$ cat config.mk
export PLATFORM = asap7
export DESIGN_NAME = mem_access_unit_flat
export DESIGN_NICKNAME = d
export VERILOG_FILES = /design/src/rtl/mau_pkg.sv /design/src/rtl/mau_if.sv /design/src/rtl/mau_lane_align.sv /design/src/rtl/mem_access_unit.sv /design/src/flat_wrapper.sv
export SDC_FILE = /design/constraint.sdc
export NUM_CORES = 1
export LEC_CHECK = 0
export BUFFER_PORTS_ARGS = -buffer_cell BUFx4_ASAP7_75t_R
export CORE_MARGIN = 1.5
export CORE_UTILIZATION = 57
export CORNER = BC
export DETAILED_ROUTE_END_ITERATION = 7
export GPL_TIMING_DRIVEN = 0
export PLACE_DENSITY = 0.83
export SYNTH_ARGS = -nofsm -noshare
export SYNTH_HDL_FRONTEND = slang
export SYNTH_SLANG_ARGS = --single-unit
$ cat constraint.sdc
# times in ps, capacitances in fF
create_clock -name CLK -period 255 [get_ports CLK]
set_input_delay 12.75 -clock CLK [delete_from_list [all_inputs] [get_ports CLK]]
set_output_delay 12.75 -clock CLK [all_outputs]
set_load 5 [all_outputs]
$ cat src/rtl/mau_pkg.sv
// Shared types and decode helpers for the load/store unit (mem_access_unit).
package mau_pkg;

  typedef enum logic [1:0] {IDLE, RD_WAIT, WR, RESP} mau_state_e;

  localparam logic [2:0] F3_B  = 3'b000;
  localparam logic [2:0] F3_H  = 3'b001;
  localparam logic [2:0] F3_W  = 3'b010;
  localparam logic [2:0] F3_D  = 3'b011;
  localparam logic [2:0] F3_BU = 3'b100;
  localparam logic [2:0] F3_HU = 3'b101;
  localparam logic [2:0] F3_WU = 3'b110;

  // Byte-enable pattern for an access of this size, before shifting to its lane.
  function automatic logic [7:0] size_mask(logic [2:0] f3);
    unique case (f3[1:0])
      2'd0:    return 8'h01;
      2'd1:    return 8'h03;
      2'd2:    return 8'h0F;
      default: return 8'hFF;
    endcase
  endfunction

  // Low address bits that survive natural alignment for this size.
  function automatic logic [2:0] align_mask(logic [2:0] f3);
    unique case (f3[1:0])
      2'd0:    return 3'b111;
      2'd1:    return 3'b110;
      2'd2:    return 3'b100;
      default: return 3'b000;
    endcase
  endfunction

  function automatic logic f3_illegal(logic we, logic [2:0] f3);
    return we ? f3[2] : (f3 == 3'b111);
  endfunction

endpackage

$ cat src/rtl/mau_if.sv
// Request/response and Memoria64 signals of mem_access_unit; slave = the unit, master = its environment.
interface mau_if;
  logic        req_valid;
  logic        req_ready;
  logic        req_we;
  logic [2:0]  req_funct3;
  logic [63:0] req_addr;
  logic [63:0] req_wdata;
  logic        resp_valid;
  logic [63:0] resp_rdata;
  logic        resp_err;
  logic [63:0] mem_raddr;
  logic [63:0] mem_rdata;
  logic [63:0] mem_waddr;
  logic [63:0] mem_wdata;
  logic        mem_wr;

  modport slave (
    input  req_valid, req_we, req_funct3, req_addr, req_wdata, mem_rdata,
    output req_ready, resp_valid, resp_rdata, resp_err, mem_raddr, mem_waddr, mem_wdata, mem_wr
  );

  modport master (
    output req_valid, req_we, req_funct3, req_addr, req_wdata, mem_rdata,
    input  req_ready, resp_valid, resp_rdata, resp_err, mem_raddr, mem_waddr, mem_wdata, mem_wr
  );
endinterface

$ cat src/rtl/mau_lane_align.sv
// Combinational lane handling: load extract/extend and sub-doubleword store byte merge.
module mau_lane_align
  import mau_pkg::*;
(
  input  logic [2:0]  i_funct3,
  input  logic [2:0]  i_off,
  input  logic [63:0] i_rdata,
  input  logic [63:0] i_wdata,
  output logic [63:0] o_load,
  output logic [63:0] o_merge
);

  logic [5:0]  w_sh;
  logic [63:0] w_lane;
  logic [63:0] w_wsh;
  logic [7:0]  w_bmask;

  assign w_sh    = {i_off, 3'b000};
  assign w_lane  = i_rdata >> w_sh;
  assign w_wsh   = i_wdata << w_sh;
  assign w_bmask = size_mask(i_funct3) << i_off;

  always_comb begin
    o_load = w_lane;
    case (i_funct3)
      F3_B:    o_load = {{56{w_lane[7]}}, w_lane[7:0]};
      F3_H:    o_load = {{48{w_lane[15]}}, w_lane[15:0]};
      F3_W:    o_load = {{32{w_lane[31]}}, w_lane[31:0]};
      F3_BU:   o_load = {56'd0, w_lane[7:0]};
      F3_HU:   o_load = {48'd0, w_lane[15:0]};
      F3_WU:   o_load = {32'd0, w_lane[31:0]};
      default: o_load = w_lane;
    endcase
  end

  always_comb begin
    o_merge = i_rdata;
    for (int i = 0; i < 8; i++) begin
      if (w_bmask[i]) o_merge[i*8 +: 8] = w_wsh[i*8 +: 8];
    end
  end

endmodule

$ cat src/rtl/mem_access_unit.sv
// Load/store stage to Memoria64: one request at a time, RMW for sub-dword stores.
// Optional MAU_MISALIGN_TRAP_EN: misaligned accesses respond with an error instead of aligning down.
module mem_access_unit
  import mau_pkg::*;
#(
  parameter int unsigned MEM_LAT = 1
) (
  input  logic CLK,
  input  logic RESET,
  mau_if.slave bus
);

  localparam logic [2:0] LatInit = 3'(MEM_LAT);

  mau_state_e  r_state;
  logic [2:0]  r_cnt;
  logic        r_we;
  logic [2:0]  r_f3;
  logic [2:0]  r_off;
  logic [63:0] r_wdata;
  logic        r_ready;
  logic        r_resp_valid;
  logic [63:0] r_resp_rdata;
  logic        r_resp_err;
  logic [63:0] r_mem_raddr;
  logic [63:0] r_mem_waddr;
  logic [63:0] r_mem_wdata;
  logic        r_mem_wr;

  logic        w_err;
  logic [2:0]  w_off;
  logic [63:0] w_daddr;
  logic [63:0] w_load;
  logic [63:0] w_merge;

  assign w_off   = bus.req_addr[2:0] & align_mask(bus.req_funct3);
  assign w_daddr = {bus.req_addr[63:3], 3'b000};

`ifdef MAU_MISALIGN_TRAP_EN
  assign w_err = f3_illegal(bus.req_we, bus.req_funct3) |
                 (|(bus.req_addr[2:0] & ~align_mask(bus.req_funct3)));
`else
  assign w_err = f3_illegal(bus.req_we, bus.req_funct3);
`endif

  mau_lane_align u_lane_align (
    .i_funct3 (r_f3),
    .i_off    (r_off),
    .i_rdata  (bus.mem_rdata),
    .i_wdata  (r_wdata),
    .o_load   (w_load),
    .o_merge  (w_merge)
  );

  always_ff @(posedge CLK or negedge RESET) begin
    if (!RESET) begin
      r_state      <= IDLE;
      r_cnt        <= '0;
      r_we         <= 1'b0;
      r_f3         <= '0;
      r_off        <= '0;
      r_wdata      <= '0;
      r_ready      <= 1'b1;
      r_resp_valid <= 1'b0;
      r_resp_rdata <= '0;
      r_resp_err   <= 1'b0;
      r_mem_raddr  <= '0;
      r_mem_waddr  <= '0;
      r_mem_wdata  <= '0;
      r_mem_wr     <= 1'b0;
    end else begin
      r_resp_valid <= 1'b0;
      r_mem_wr     <= 1'b0;
      unique case (r_state)
        IDLE: begin
          if (bus.req_valid && r_ready) begin
            r_we    <= bus.req_we;
            r_f3    <= bus.req_funct3;
            r_off   <= w_off;
            r_wdata <= bus.req_wdata;
            r_ready <= 1'b0;
            if (w_err) begin
              r_state      <= RESP;
              r_resp_valid <= 1'b1;
              r_resp_err   <= 1'b1;
              r_resp_rdata <= '0;
            end else if (bus.req_we && bus.req_funct3 == F3_D) begin
              r_state     <= WR;
              r_mem_wr    <= 1'b1;
              r_mem_waddr <= w_daddr;
              r_mem_wdata <= bus.req_wdata;
            end else begin
              r_state     <= RD_WAIT;
              r_cnt       <= LatInit;
              r_mem_raddr <= w_daddr;
            end
          end
        end
        RD_WAIT: begin
          r_cnt <= r_cnt - 3'd1;
          if (r_cnt == 3'd1) begin
            if (r_we) begin
              r_state     <= WR;
              r_mem_wr    <= 1'b1;
              r_mem_waddr <= r_mem_raddr;
              r_mem_wdata <= w_merge;
            end else begin
              r_state      <= RESP;
              r_resp_valid <= 1'b1;
              r_resp_err   <= 1'b0;
              r_resp_rdata <= w_load;
            end
          end
        end
        WR: begin
          r_state      <= RESP;
          r_resp_valid <= 1'b1;
          r_resp_err   <= 1'b0;
          r_resp_rdata <= '0;
        end
        RESP: begin
          r_state <= IDLE;
          r_ready <= 1'b1;
        end
        default: r_state <= IDLE;
      endcase
    end
  end

  assign bus.req_ready  = r_ready;
  assign bus.resp_valid = r_resp_valid;
  assign bus.resp_rdata = r_resp_rdata;
  assign bus.resp_err   = r_resp_err;
  assign bus.mem_raddr  = r_mem_raddr;
  assign bus.mem_waddr  = r_mem_waddr;
  assign bus.mem_wdata  = r_mem_wdata;
  assign bus.mem_wr     = r_mem_wr;

endmodule

$ cat src/flat_wrapper.sv
// flat-port wrapper written by rule: the top's interface ports become plain ports
module mem_access_unit_flat import mau_pkg::*;
#(
  parameter int unsigned MEM_LAT = 1
)
  (CLK, RESET, bus_req_valid, bus_req_we, bus_req_funct3, bus_req_addr, bus_req_wdata, bus_mem_rdata, bus_req_ready, bus_resp_valid, bus_resp_rdata, bus_resp_err, bus_mem_raddr, bus_mem_waddr, bus_mem_wdata, bus_mem_wr);
  mau_if bus_i ();
  input  logic CLK;
  input  logic RESET;
  input wire logic [$bits(bus_i.req_valid)-1:0] bus_req_valid;
  input wire logic [$bits(bus_i.req_we)-1:0] bus_req_we;
  input wire logic [$bits(bus_i.req_funct3)-1:0] bus_req_funct3;
  input wire logic [$bits(bus_i.req_addr)-1:0] bus_req_addr;
  input wire logic [$bits(bus_i.req_wdata)-1:0] bus_req_wdata;
  input wire logic [$bits(bus_i.mem_rdata)-1:0] bus_mem_rdata;
  output wire logic [$bits(bus_i.req_ready)-1:0] bus_req_ready;
  output wire logic [$bits(bus_i.resp_valid)-1:0] bus_resp_valid;
  output wire logic [$bits(bus_i.resp_rdata)-1:0] bus_resp_rdata;
  output wire logic [$bits(bus_i.resp_err)-1:0] bus_resp_err;
  output wire logic [$bits(bus_i.mem_raddr)-1:0] bus_mem_raddr;
  output wire logic [$bits(bus_i.mem_waddr)-1:0] bus_mem_waddr;
  output wire logic [$bits(bus_i.mem_wdata)-1:0] bus_mem_wdata;
  output wire logic [$bits(bus_i.mem_wr)-1:0] bus_mem_wr;
  assign bus_i.req_valid = bus_req_valid;
  assign bus_i.req_we = bus_req_we;
  assign bus_i.req_funct3 = bus_req_funct3;
  assign bus_i.req_addr = bus_req_addr;
  assign bus_i.req_wdata = bus_req_wdata;
  assign bus_i.mem_rdata = bus_mem_rdata;
  assign bus_req_ready = bus_i.req_ready;
  assign bus_resp_valid = bus_i.resp_valid;
  assign bus_resp_rdata = bus_i.resp_rdata;
  assign bus_resp_err = bus_i.resp_err;
  assign bus_mem_raddr = bus_i.mem_raddr;
  assign bus_mem_waddr = bus_i.mem_waddr;
  assign bus_mem_wdata = bus_i.mem_wdata;
  assign bus_mem_wr = bus_i.mem_wr;
  mem_access_unit #(.MEM_LAT(MEM_LAT)) u_core (.CLK(CLK), .RESET(RESET), .bus(bus_i));
endmodule
Word-level counts from Yosys, hierarchy flattened. Cells that the tools add are included.

Word-level logic and storage cells: 117. Register bits after elaboration: 333. Bits of input ports: 199. Output and inout port bits: 260.

Reductions and logical operators: 16. Multiplexer cells: 57. Eq/ne operators: 23. Shifts and indexed selects: 3. Add/sub/neg operators: 1. Bitwise gates (word level): 3.

Operators with widths (count): 64-bit 2-to-1 mux (14); 64-bit case mux with 6 select lines (1); 64-bit case mux with 2 select lines (2); 64-bit case mux with 3 select lines (1); 8-bit 2-to-1 mux (8); 64-bit by 6-bit << shifter with 64-bit output (1); 64-bit by 6-bit right shift with 64-bit output (1); 8-bit case mux with 3 select lines (1); 1-bit 2-to-1 mux (16); 3-bit equality test, second input constant (4); 2-bit by 1-bit inequality test with 1-bit output, second input constant (5); 3-bit 2-to-1 mux (3); 3-bit case mux with 3 select lines (1); 2-bit equality test, second input constant (4); 2-bit 2-to-1 mux (4); 2-bit case mux with 4 select lines (1); 4-bit AND reduction (2); 8-bit by 3-bit << shifter with 8-bit output (1); 2-bit by 1-bit equality test with 1-bit output, second input constant (3); 3-bit by 1-bit equality test with 1-bit output, second input constant (2); 3-bit by 2-bit equality test with 1-bit output, second input constant (2); 2-bit logical NOT (3); 2-bit inequality test, second input constant (3); 1-bit case mux with 3 select lines (2); 12 further kinds (18).

Depth between registers and ports, before layout. Gate-level depths: netlist (run 1).

Depth in word-level cells: 7. Depth in mapped cells: 10. Depth with buffers taken out: 7.

Modules after synthesis. Synthesis (run 1) repeated with hierarchy kept, for this count alone.

Cells, all modules: 2618. Area, all modules: 332.351 um2.

Modules (own cells, without submodules): mem_access_unit (seq. area each 125.096 um2, cells an instance 1789, times used 1, area an instance 253.838 um2); mau_lane_align (seq. area each 0.000 um2, cells an instance 829, times used 1, area an instance 78.513 um2).

Worst setup path after synthesis (run 1). Ideal clock, no wire load.

Path type: register -> register. Start: register u_core.r_ready, in the netlist u_core.bus.req_ready. End: register u_core.r_mem_waddr[15], in the netlist u_core.bus.mem_waddr[15]. Setup time: 15.2 ps. Data required time: 239.8 ps. Stages on the path, launching flop included: 10. Arrival time: 215.3 ps. Clock period less this slack: 230.5 ps. Buffers on the path: 2. Path slack: 24.5 ps. Path through: DFFASRHQNx1 INVx1 AO21x1 OA21x2 NAND2x2 INVx3 BUFx4f BUFx4f OA211x2 AOI21x1.

Word-level cells in the longest chain between the ends: 3.

Ends and longest elaborated chain: start: declaration (RTL line mem_access_unit.sv:21) `logic r_ready;`; start signal: assignment (RTL line mem_access_unit.sv:63) `r_ready <= 1'b1;`; start signal: assignment (RTL line mem_access_unit.sv:81) `r_ready <= 1'b0;`; start signal: assignment (RTL line mem_access_unit.sv:123) `r_ready <= 1'b1;`; 1-bit logical AND (RTL line mem_access_unit.sv:76) `if (bus.req_valid && r_ready) begin`; 2-bit by 1-bit inequality test with 1-bit output (no source line); 6-bit AND reduction (no source line); end signal: assignment (RTL line mem_access_unit.sv:90) `r_mem_waddr <= w_daddr;`; end signal: assignment (RTL line mem_access_unit.sv:105) `r_mem_waddr <= r_mem_raddr;`; end: declaration (RTL line mem_access_unit.sv:26) `logic [63:0] r_mem_waddr;`.

Every way passes these cells. A chain may end at the register's enable or synchronous reset.

Worst setup path in the final report (run 1).
Start: register u_core.r_off[0]. End: register u_core.r_resp_rdata[32], in the netlist u_core.bus.resp_rdata[32].

Word-level cells in the longest chain between the ends: 5.

Ends and longest elaborated chain: start: declaration (RTL line mem_access_unit.sv:19) `logic [2:0] r_off;`; start signal: assignment (RTL line mem_access_unit.sv:79) `r_off <= w_off;`; 64-bit by 6-bit right shift with 64-bit output (RTL line mau_lane_align.sv:19) `assign w_lane = i_rdata >> w_sh;`; 64-bit case mux with 6 select lines (RTL line mau_lane_align.sv:25) `case (i_funct3)`; 64-bit 2-to-1 mux (RTL line mem_access_unit.sv:102) `if (r_we) begin`; 64-bit 2-to-1 mux (RTL line mem_access_unit.sv:101) `if (r_cnt == 3'd1) begin`; 64-bit case mux with 3 select lines (RTL line mem_access_unit.sv:74) `unique case (r_state)`; end signal: assignment (RTL line mem_access_unit.sv:111) `r_resp_rdata <= w_load;`; end: declaration (RTL line mem_access_unit.sv:23) `logic [63:0] r_resp_rdata;`.

Every way passes these cells. The select of a mux whose other input is x is not followed.

==> flow_metrics.py, run 1 <==
metrics = {
    "timing": {
        "finalSetupViolCount": 16,
        "final-max-slew-violation-count": 108,
        "layout_setup_ws_ps": -3.35,
        "relSlewSlack_pct": -36.2,
        "min_period_ps": 258,
        "tightest_slew_ps": 436,
        "finClkSkew_ps": 13.5,
        "rsz0062_at_grt": "true",
        "max_freq_mhz": 3870,
        "hold_violations": 0,
        "timing.final.crit_share_pct": 101,
    },
    "cells_and_area": {
        "insertedDiodeCount": 0,
        "nets": 3812,
        "final_cell_mix": "BUFx2 (709), BUFx4 (451), AO21x1 (348)",
        "regArea_um2": 125,
        "fin_cells": 3790,
        "multi_input_area_um2": 139,
        "syn_to_final_growth_pct": 41.3,
        "final_common_cell": "BUFx2",
        "drive_gt1_share_pct": 47.2,
        "fillerInstances": 2186,
    },
    "setup_path": {
        "cpLargestDelayFamily": "buffers and inverters",
        "setup.worst_path.class": "reg2reg",
        "critPathBufInv": 4,
        "worst_path_max_delay_cell": "DFFASRHQNx1",
        "required_ps": 307,
        "cp_common_cell": "BUFx6f",
        "critPathArrivalTime_ps": 311,
        "crit_chain": "BUFx6f -> BUFx3 -> NOR2x1 -> AO32x1 -> OA21x2 -> OA31x2 -> BUFx6f -> BUFx6f -> OR2x2",
        "end_kind": "flop",
        "cpPeakStageDelay_ps": 50,
        "cp-start-kind": "flop",
        "r2r_slack_ps": -3,
        "cp_max_fo": 10,
    },
    "cts": {
        "cts_buffer_depth": 3,
        "root_buffer": "BUFx8",
        "clk_latency_ps": 76,
        "cts_sinks": 330,
        "cts_buffers": 19,
        "cts.htree.levels": 1,
        "cts_tree": "built",
        "clk_pin_slew_ps": 18,
    },
    "route": {
        "first_iter_violations": 975,
        "routed_wl_mm": 11.6,
        "routed_via_density": 8.06,
        "routed-wl-m3_mm": 5.56,
        "postRouteAntennaNets": 0,
        "drc": 0,
        "num_vias": 30500,
        "wl_m4_mm": 2.39,
        "wl_m2_mm": 2.96,
        "firstDrtPassIters": 7,
        "avgRoutedWirePerCell_um": 3.07,
    },
    "die": {
        "num_io_pins": 459,
        "initial_utilization_pct": 57.7,
        "design.core.area_um2": 506,
        "dieArea_um2": 657,
        "die_x_um": 25.6,
        "num_rows": 83,
        "die_h_um": 25.6,
    },
    "yosys": {
        "avgSynthCellArea_um2": 0.133,
        "synthDominantCellAreaShare_pct": 42.9,
        "synth_seq_cells": 330,
        "ys_seq_area_share_pct": 42.9,
        "synthFlopType": "DFFASRHQNx1",
        "synth_area_leaders": "DFFASRHQNx1 (43%), AO21x1 (10%), OA211x2 (5.6%)",
        "yosysWarnings": 1,
        "async_flop_share_pct": 100,
        "netlist_instances": 2197,
        "yosysTopAreaCell": "DFFASRHQNx1",
        "ys_types": 40,
        "syn_area_um2": 292,
    },
    "global_routing": {
        "gr-total-overflow": 0,
        "grt_pass1_wl_mm": 16.3,
        "grt_usage_pct": 20.4,
        "grt_pass1_vias": 26700,
        "grt_max_degree": 125,
    },
    "placed_design": {
        "numPortBuffers": 452,
        "gp_congestion": 0.703,
        "dp_cells": 3151,
        "detailed_place_hpwl_mm": 8.15,
        "pre_cts_ws_ps": -10.6,
    },
    "run_status": {
        "violations": "slew limit, setup timing",
        "outcome": "finished, violations left",
    },
    "power": {
        "p_leak_uw": 0.227,
        "vdd_drop_max_mv": 18.6,
        "power_density_nw_per_um2": 37700,
    },
    "run": {
        "cap_violations": 0,
    },
    "min_path": {
        "hold_class": "in2reg",
    },
}
cell type report:
type	count	share of cell area, %
Sequential cell	330	30.3
Buffer	177	3.61
Inverter	323	3.46
Tap cell	166	1.17
Clock inverter	4	0.173
Tie cell	336	3.56
Timing Repair Buffer	1061	22.3
Clock buffer	28	1.73
Multi-Input combinational cell	1365	33.7
state kept, by name (all words and copies together), names as in the netlist, 2 cells and up:
signal,flops
u_core.bus.mem_raddr,61
u_core.bus.mem_wdata,64
u_core.r_off,3
u_core.bus.mem_waddr,61
u_core.r_wdata,64
u_core.r_state,2
u_core.r_cnt,3
u_core.bus.resp_rdata,64
u_core.r_f3,3
worst min-delay path, delay by kind of cell:
family	cells	cell delay, ps
buf+inv	1	16
compound gates	3	44
through the flow:
step	setup TNS [ps]	util, %	total power, uW	hold slack, ps	instance area (um2)
2_1_floorplan	0	-	10600	-13.0	306
3_3_place_gp	-565	70.7	13100	34.2	357
3_5_place_dp	-267	70.8	13200	24.4	358
4_1_cts	0	80.9	15100	0.0311	409
5_1_grt	-11.9	81.5	15800	-1.10	412
6_report	-33.6	81.5	15500	0.329	412
path summary, 6_finish.rpt:
path	startpoint	end	cells past startpoint
hold reg to reg	u_core.bus.mem_wdata[53]	u_core.bus.mem_wdata[53]	1
min in group asynchronous	RESET	u_core.bus.resp_rdata[54]	6
max in group asynchronous	RESET	u_core.r_f3[0]	6
hold / removal	bus_mem_rdata[25]	u_core.bus.mem_wdata[25]	4
setup / recovery	u_core.r_off[0]	u_core.bus.resp_rdata[32]	9
setup reg to reg	u_core.r_off[0]	u_core.bus.resp_rdata[32]	9
kinds of logic after synthesis:
family          share of synthesized area, %
other cells                           0.0300
flops                                   42.9
fa+ha+maj                             0.0450
compound gates                          31.8
buf+inv                                 9.63
simple gates                            15.7
cell usage after synthesis (all sizes together) (4+ instances only):
cell type,number
AOI21,92
AO22,17
AND2,134
AO32,23
AO222,9
INV,323
OAI21,24
OR3,22
OA211,140
OA22,18
AND3,28
BUF,177
AO21,349
OAI22,18
AND4,4
AOI22,19
AO221,48
OR2,34
DFFASRHQN,330
OR4,4
OA222,14
OA21,73
NOR2,137
NAND2,149
metal layers:
metal | part of all wire, % | global-route usage [%] | up-vias
M1 | - | - | 9945
M2 | 25 | 42.9 | 15700
M3 | 48 | 42.3 | 4197
M4 | 21 | 8.57 | 682
M5 | 5.7 | 5.98 | 43
M6 | 0.38 | 0.265 | 6
M7 | 0.10 | 0.189 | -
report_power, final:
part	leakage, uW	switching (uW)	internal (uW)
Clock	0.00745	735	798
Sequential	0.0380	760	3300
Combinational	0.181	5450	4490
Total	0.227	6940	8590
what timing repair did:
action                                 in CTS  in global routing
pin swaps                                   1                 10
cloned                                      0                  1
setup buffers                               5                 12
endpoints found under the hold margin     400                  6
setup endpoints to repair                  78                150
hold buffers                              582                  7
(Power assumes the default switching activity.)
==> run 2, diff against run 1 <==
- CORE_UTILIZATION: 57 -> 58
- SLEW_MARGIN: unset -> 30
- SYNTH_HIERARCHICAL: unset -> 1
- SYNTH_MINIMUM_KEEP_SIZE: unset -> 0
==> run 2 against run 1 <==
The run ends with setup timing unresolved. Global-route usage down 1.0 points. First-iteration DRC count up 39%. Synthesized cell count up 19%. Via count up 13%. Sequential share of layout area down 3.1 points. Clock-buffer cell count down 2. Die area up 10%. Total power down 77%. Setup slack worse by 9.4 ps. Final cell count up 12%. Register-to-register slack worse by 9 ps. Flip-flop and latch count unchanged. Largest power group is now the clock network. Highest routed layer unchanged.
==> flow_metrics.py, run 2 <==
metrics = {
    "run_status": {
        "outcome": "finished, violations left",
        "violations": "setup timing",
    },
    "route": {
        "num_vias": 34500,
        "drc": 0,
        "first_iter_violations": 1356,
        "firstDrtPassIters": 5,
        "postRouteAntennaNets": 0,
        "avgRoutedWirePerCell_um": 2.88,
        "routed_wl_mm": 12.3,
        "routed_via_density": 8.11,
    },
    "yosys": {
        "synth_commonest_cells": "INVx1 (389), DFFASRHQNx1 (330), AO21x1 (259)",
        "netlist_instances": 2618,
        "yosysMostFrequentCell": "INVx1",
        "synthDominantCellAreaShare_pct": 37.6,
        "yosysWarnings": 34,
        "synthFlopType": "DFFASRHQNx1",
        "ys_types": 38,
        "ys_seq_area_share_pct": 37.6,
        "avgSynthCellArea_um2": 0.127,
        "synth_area_leaders": "DFFASRHQNx1 (38%), AO21x1 (6.8%), AO221x1 (6.6%)",
        "async_flop_share_pct": 100,
        "syn_area_um2": 332,
        "yosysTopAreaCell": "DFFASRHQNx1",
        "synth_seq_cells": 330,
    },
    "timing": {
        "max_freq_mhz": 3730,
        "final-max-slew-violation-count": 0,
        "hold_violations": 0,
        "tightest_slew_ps": 213,
        "hold_ws_ps": 2.72,
        "min_period_ps": 268,
        "finalSetupViolCount": 62,
        "finClkSkew_ps": 6.85,
        "relSlewSlack_pct": 33.3,
        "layout_setup_ws_ps": -12.7,
        "timing.final.crit_share_pct": 105,
        "rsz0062_at_grt": "true",
    },
    "power": {
        "vdd_drop_max_mv": 6.70,
        "power.share.combinational_pct": 21.7,
        "p_sw_uw": 1140,
        "internal_power_uw": 2440,
        "p_seq_share_pct": 35.6,
        "power_density_nw_per_um2": 7800,
        "clkPwrFrac_pct": 42.7,
        "p_leak_uw": 0.297,
        "swShare_pct": 31.9,
    },
    "cells_and_area": {
        "nets": 4267,
        "final_cell_mix": "BUFx2 (803), BUFx4 (449), INVx1 (385)",
        "syn_to_final_growth_pct": 38.0,
        "drive_gt1_share_pct": 46.8,
        "fin_area_um2": 459,
        "insertedDiodeCount": 0,
        "final_common_cell": "BUFx2",
        "fillerInstances": 2477,
    },
    "setup_path": {
        "end_kind": "flop",
        "cp-startpoint": "u_core/r_off[0]",
        "setup.worst_path.class": "reg2reg",
        "r2r_start": "u_core/r_off[0]",
        "cp-start-kind": "flop",
        "critPathArrivalTime_ps": 320,
        "cp_max_fo": 5,
        "required_ps": 308,
    },
    "global_routing": {
        "grt_pass1_vias": 30400,
        "gr-total-overflow": 0,
        "grt_usage_pct": 19.4,
        "grt_pass1_wl_mm": 17.7,
        "grt_max_degree": 98,
    },
    "run": {
        "cap_violations": 0,
    },
    "die": {
        "dieArea_um2": 726,
        "die_h_um": 26.9,
        "num_rows": 88,
        "initial_utilization_pct": 58.5,
        "die_x_um": 26.9,
        "num_io_pins": 459,
        "design.core.area_um2": 568,
    },
    "cts": {
        "cts_buffer_depth": 3,
        "cts_buffers": 19,
        "cts_tree": "built",
        "root_buffer": "BUFx8",
        "cts.htree.levels": 1,
        "clk_pin_slew_ps": 15,
        "cts_sinks": 330,
        "clk_latency_ps": 71,
    },
    "placed_design": {
        "gp_congestion": 0.727,
        "place_area_um2": 399,
        "detailed_place_hpwl_mm": 9.01,
        "numPortBuffers": 450,
    },
    "min_path": {
        "hold_class": "in2reg",
        "hold_start": "bus_req_wdata[62]",
    },
}
run 2: logic make-up (layout without fill, tap and decap cells):
group / Yosys count / after routing / synth area share, %
buffers and inverters: 671 / 1800 / 11.8
AOI/OAI and AO/OA: 1014 / 1014 / 34.5
and+or+nand+nor: 600 / 600 / 16.0
xor gates and xnor gates: 1 / 1 / 0.0483
other: 2 / 336 / 0.0263
DFF: 330 / 330 / 37.6
run 2: cell type report:
class	count	area, um2	share of cell area, %
Multi-Input combinational cell	1615	169	36.8
Tie cell	336	14.7	3.20
Tap cell	176	5.13	1.12
Sequential cell	330	125	27.3
Timing Repair Buffer	1096	95.3	20.8
Clock buffer	26	6.95	1.52
Buffer	278	24.7	5.38
Clock inverter	8	0.977	0.213
Inverter	392	17.3	3.77
run 2: worst max-delay path: stages (launching register included):
cell	delay, ps
DFFASRHQNx1	39
INVx1	12
BUFx6f	17
BUFx12f	15
BUFx12f	15
NAND2x2	8
OA211x2	29
OR3x1	21
OA211x2	29
AOI21x1	11
AND3x1	19
AO21x1	12
OA21x2	15
run 2: path summary, 6_finish.rpt:
| path | slack [ps] | to | depth (start not counted) |
|---|---|---|---|
| worst max-delay path | -13 | u_core/bus.mem_wdata[59] | 12 |
| worst min-delay path | 3 | u_core/bus.mem_wdata[62] | 5 |
| worst max register to register | -13 | u_core/bus.mem_wdata[59] | 12 |
| worst min register to register | 48 | u_core/r_f3[0] | 2 |
| max in group asynchronous | 96 | u_core/bus.mem_raddr[37] | 7 |
| min in group asynchronous | 4 | u_core/r_wdata[33] | 6 |
run 2: metrics by stage:
step                      setup slack, ps  util (%)  TNS [ps]  cells  power, uW
after floorplan                    0.0725         -         0   2952       1610
after global placement               -102      70.0     -1258   3578       1890
after detailed placement            -31.9      70.3      -978   3582       1890
after CTS                           -4.88      80.1     -80.3   4230       3540
after global routing                -14.9      80.7      -687   4257       3650
final                               -12.7      80.7      -466   4257       3580
run 2: power groups by stage:
stage	Sequential [uW]	Clock [uW]	Combinational, uW
after global placement	1310	0	578
after global routing	1270	1580	796
after CTS	1270	1520	750
final	1270	1530	776
after floorplan	1300	0	303
after detailed placement	1300	0	590
run 2: what timing repair did:
action	in CTS	in global routing
pin swaps	19	17
hold buffers	597	7
setup buffers	13	17
endpoints found under the hold margin	390	5
endpoints found under the setup margin	75	152
gates cloned	5	2
run 2: per-layer routing:
| metal | share of wire (%) | vias to the layer above | track usage (%) | wire length, um |
|---|---|---|---|---|
| M1 | - | 11700 | - | - |
| M2 | 26 | 17500 | 40.9 | 3190 |
| M3 | 46 | 4599 | 38.0 | 5700 |
| M4 | 20 | 708 | 8.84 | 2510 |
| M5 | 6.7 | 47 | 7.51 | 818 |
| M6 | 0.27 | 8 | 0.0844 | 33 |
| M7 | 0.17 | - | 0.306 | 21 |
==> run 3, diff against run 2 <==
- REMOVE_ABC_BUFFERS: unset -> 1
==> run 3 against run 2 <==
The run ends with slew limit, setup timing unresolved. Largest power group unchanged. Wire length up 12%. Core utilization up 2.2 points. Sequential share of layout area down 0.72 points.
==> flow_metrics.py, run 3 (synthesis results as in run 2) <==
metrics = {
    "run": {
        "cap_violations": 0,
    },
    "timing": {
        "final-max-slew-violation-count": 37,
        "tightest_slew_ps": 341,
        "hold_violations": 0,
        "finalSetupViolCount": 176,
        "max_freq_mhz": 3380,
        "finalSetupTns_ps": -3050,
        "layout_setup_ws_ps": -41.1,
        "hold_ws_ps": 2.09,
        "finClkSkew_ps": 7.19,
        "timing.final.crit_share_pct": 116,
        "rsz0062_at_grt": "true",
        "relSlewSlack_pct": -6.44,
        "min_period_ps": 296,
    },
    "route": {
        "wl_m4_mm": 2.89,
        "drc": 0,
        "avgRoutedWirePerCell_um": 3.33,
        "routed-wl-m3_mm": 6.44,
        "wl_m2_mm": 3.27,
        "routed_wl_mm": 13.7,
        "num_vias": 35700,
        "postRouteAntennaNets": 0,
        "firstDrtPassIters": 6,
        "routed_via_density": 8.65,
        "first_iter_violations": 1453,
    },
    "cts": {
        "cts.htree.levels": 1,
        "clk_latency_ps": 71,
        "cts_sinks": 330,
        "cts_buffer_depth": 3,
        "clk_pin_slew_ps": 16,
        "cts_buffers": 19,
        "root_buffer": "BUFx8",
        "cts_tree": "built",
    },
    "global_routing": {
        "grt_pass1_wl_mm": 18.6,
        "gr-total-overflow": 0,
        "grt_usage_pct": 20.3,
        "grt_pass1_vias": 31100,
        "grt_max_degree": 114,
    },
    "setup_path": {
        "r2r_cells": 13,
        "cp-startpoint": "u_core/r_off[0]",
        "r2r_start": "u_core/r_off[0]",
        "required_ps": 309,
        "cp_common_cell": "BUFx16f",
        "worst_path_max_delay_cell": "DFFASRHQNx1",
        "critPathBufInv": 5,
        "critPathArrivalTime_ps": 350,
        "rr_endpoint": "u_core/bus.mem_wdata[60]",
        "crit_cells": 13,
        "crit_end": "u_core/bus.mem_wdata[60]",
        "cpPeakStageDelay_ps": 54,
        "r2r_slack_ps": -41,
        "cpLargestDelayFamily": "compound AO/OA/AOI/OAI gates",
        "cp_max_fo": 8,
        "cp-start-kind": "flop",
        "crit_chain": "INVx4 -> BUFx6f -> BUFx16f -> BUFx16f -> BUFx16f -> NAND2x1 -> OA211x2 -> AO21x1 -> OA211x2 -> AOI21x1 -> AND3x1 -> AO21x1 -> OA21x2",
        "setup.worst_path.class": "reg2reg",
        "end_kind": "flop",
    },
    "cells_and_area": {
        "fin_cells": 4122,
        "nets": 4133,
        "final_cell_mix": "BUFx2 (517), BUFx4 (453), INVx1 (380)",
        "drive_gt1_share_pct": 45.4,
        "syn_to_final_growth_pct": 41.8,
        "insertedDiodeCount": 0,
        "final_common_cell": "BUFx2",
    },
    "die": {
        "num_io_pins": 459,
        "num_rows": 88,
        "die_x_um": 26.9,
        "die_h_um": 26.9,
        "initial_utilization_pct": 58.5,
        "design.core.area_um2": 568,
        "dieArea_um2": 726,
    },
    "power": {
        "vdd_drop_max_mv": 5.70,
        "p_leak_uw": 0.334,
        "power_density_nw_per_um2": 7670,
    },
    "placed_design": {
        "dp_cells": 3385,
        "numPortBuffers": 452,
        "detailed_place_hpwl_mm": 7.34,
        "gp_congestion": 0.583,
    },
    "run_status": {
        "violations": "slew limit, setup timing",
        "outcome": "finished, violations left",
    },
    "min_path": {
        "hold_class": "in2reg",
    },
}
[run 3: cell types whose count changed in the layout (fill, tap and decap cells not counted), moves of 9 or more]
cell     delta
AND2x2      -9
AND2x4      +9
BUFx12f    +25
BUFx16f    +30
BUFx2     -286
BUFx3      +22
BUFx6f     +30
BUFx8      +14
NAND2x1     -9
NAND2x2     +9
[run 3: area by class of cell]
type | count | area, um2
flip-flops and latches | 330 | 125
tie cells | 336 | 14.7
multi-input cells | 1629 | 173
repair inverters | 7 | 0.583
inverters | 392 | 18.2
repair buffers | 1219 | 127
well taps | 176 | 5.13
clock inverters | 4 | 0.321
clock buffers | 29 | 7.28
fillers | 2069 | 97.1
[run 3: routing by layer]
metal | vias to the layer above | part of all wire, % | global-route usage (%)
M5 | 38 | 8.0 | 7.78
M6 | 4 | 0.23 | 0
M3 | 5294 | 47 | 41.5
M7 | - | 0.044 | 0
M4 | 1011 | 21 | 9.60
M2 | 17900 | 24 | 41.0
M1 | 11400 | - | -
[run 3: timing repair]
item,4_1_cts,5_1_grt
pin swaps,97,67
setup buffers,99,49
hold endpoints to repair,383,5
setup endpoints to repair,280,261
resized for setup,123,77
hold buffers,509,5
cloned,37,14
[run 3: tightest hold or removal path, cell delays in order]
cell and delay (ps):
BUFx2 12, BUFx4 17, BUFx2 14, AND2x2 14
AO21x1 13
[run 3: worst min path at each step]
stage	start	endpoint	slack, ps	depth (start not counted)
floorplan	RESET	u_core/bus.req_ready	-13	0
finish	bus_req_wdata[1]	u_core/r_wdata[1]	2	5
global route	bus_mem_rdata[2]	u_core/bus.mem_wdata[2]	-1	5
detailed placement	RESET	u_core/bus.mem_wdata[35]	32	2
CTS	bus_mem_rdata[27]	u_core/bus.mem_wdata[27]	0.01	5
global placement	bus_req_addr[31]	u_core/bus.mem_waddr[31]	34	3
[run 3: through the flow]
stage | utilization (%) | area [um2] | setup slack, ps | power [uW]
6_report | 82.9 | 471 | -41.1 | 3610
4_1_cts | 81.2 | 462 | -27.9 | 3520
3_3_place_gp | 66.2 | 376 | -1903 | 1860
3_5_place_dp | 70.0 | 398 | -178 | 1880
5_1_grt | 82.9 | 471 | -46.6 | 3650
2_1_floorplan | - | 325 | -1098 | 1600
[run 3: report_power, final]
part | internal (uW) | switching, uW
combinational | 393 | 392
sequential | 1270 | 11.9
clock | 801 | 749
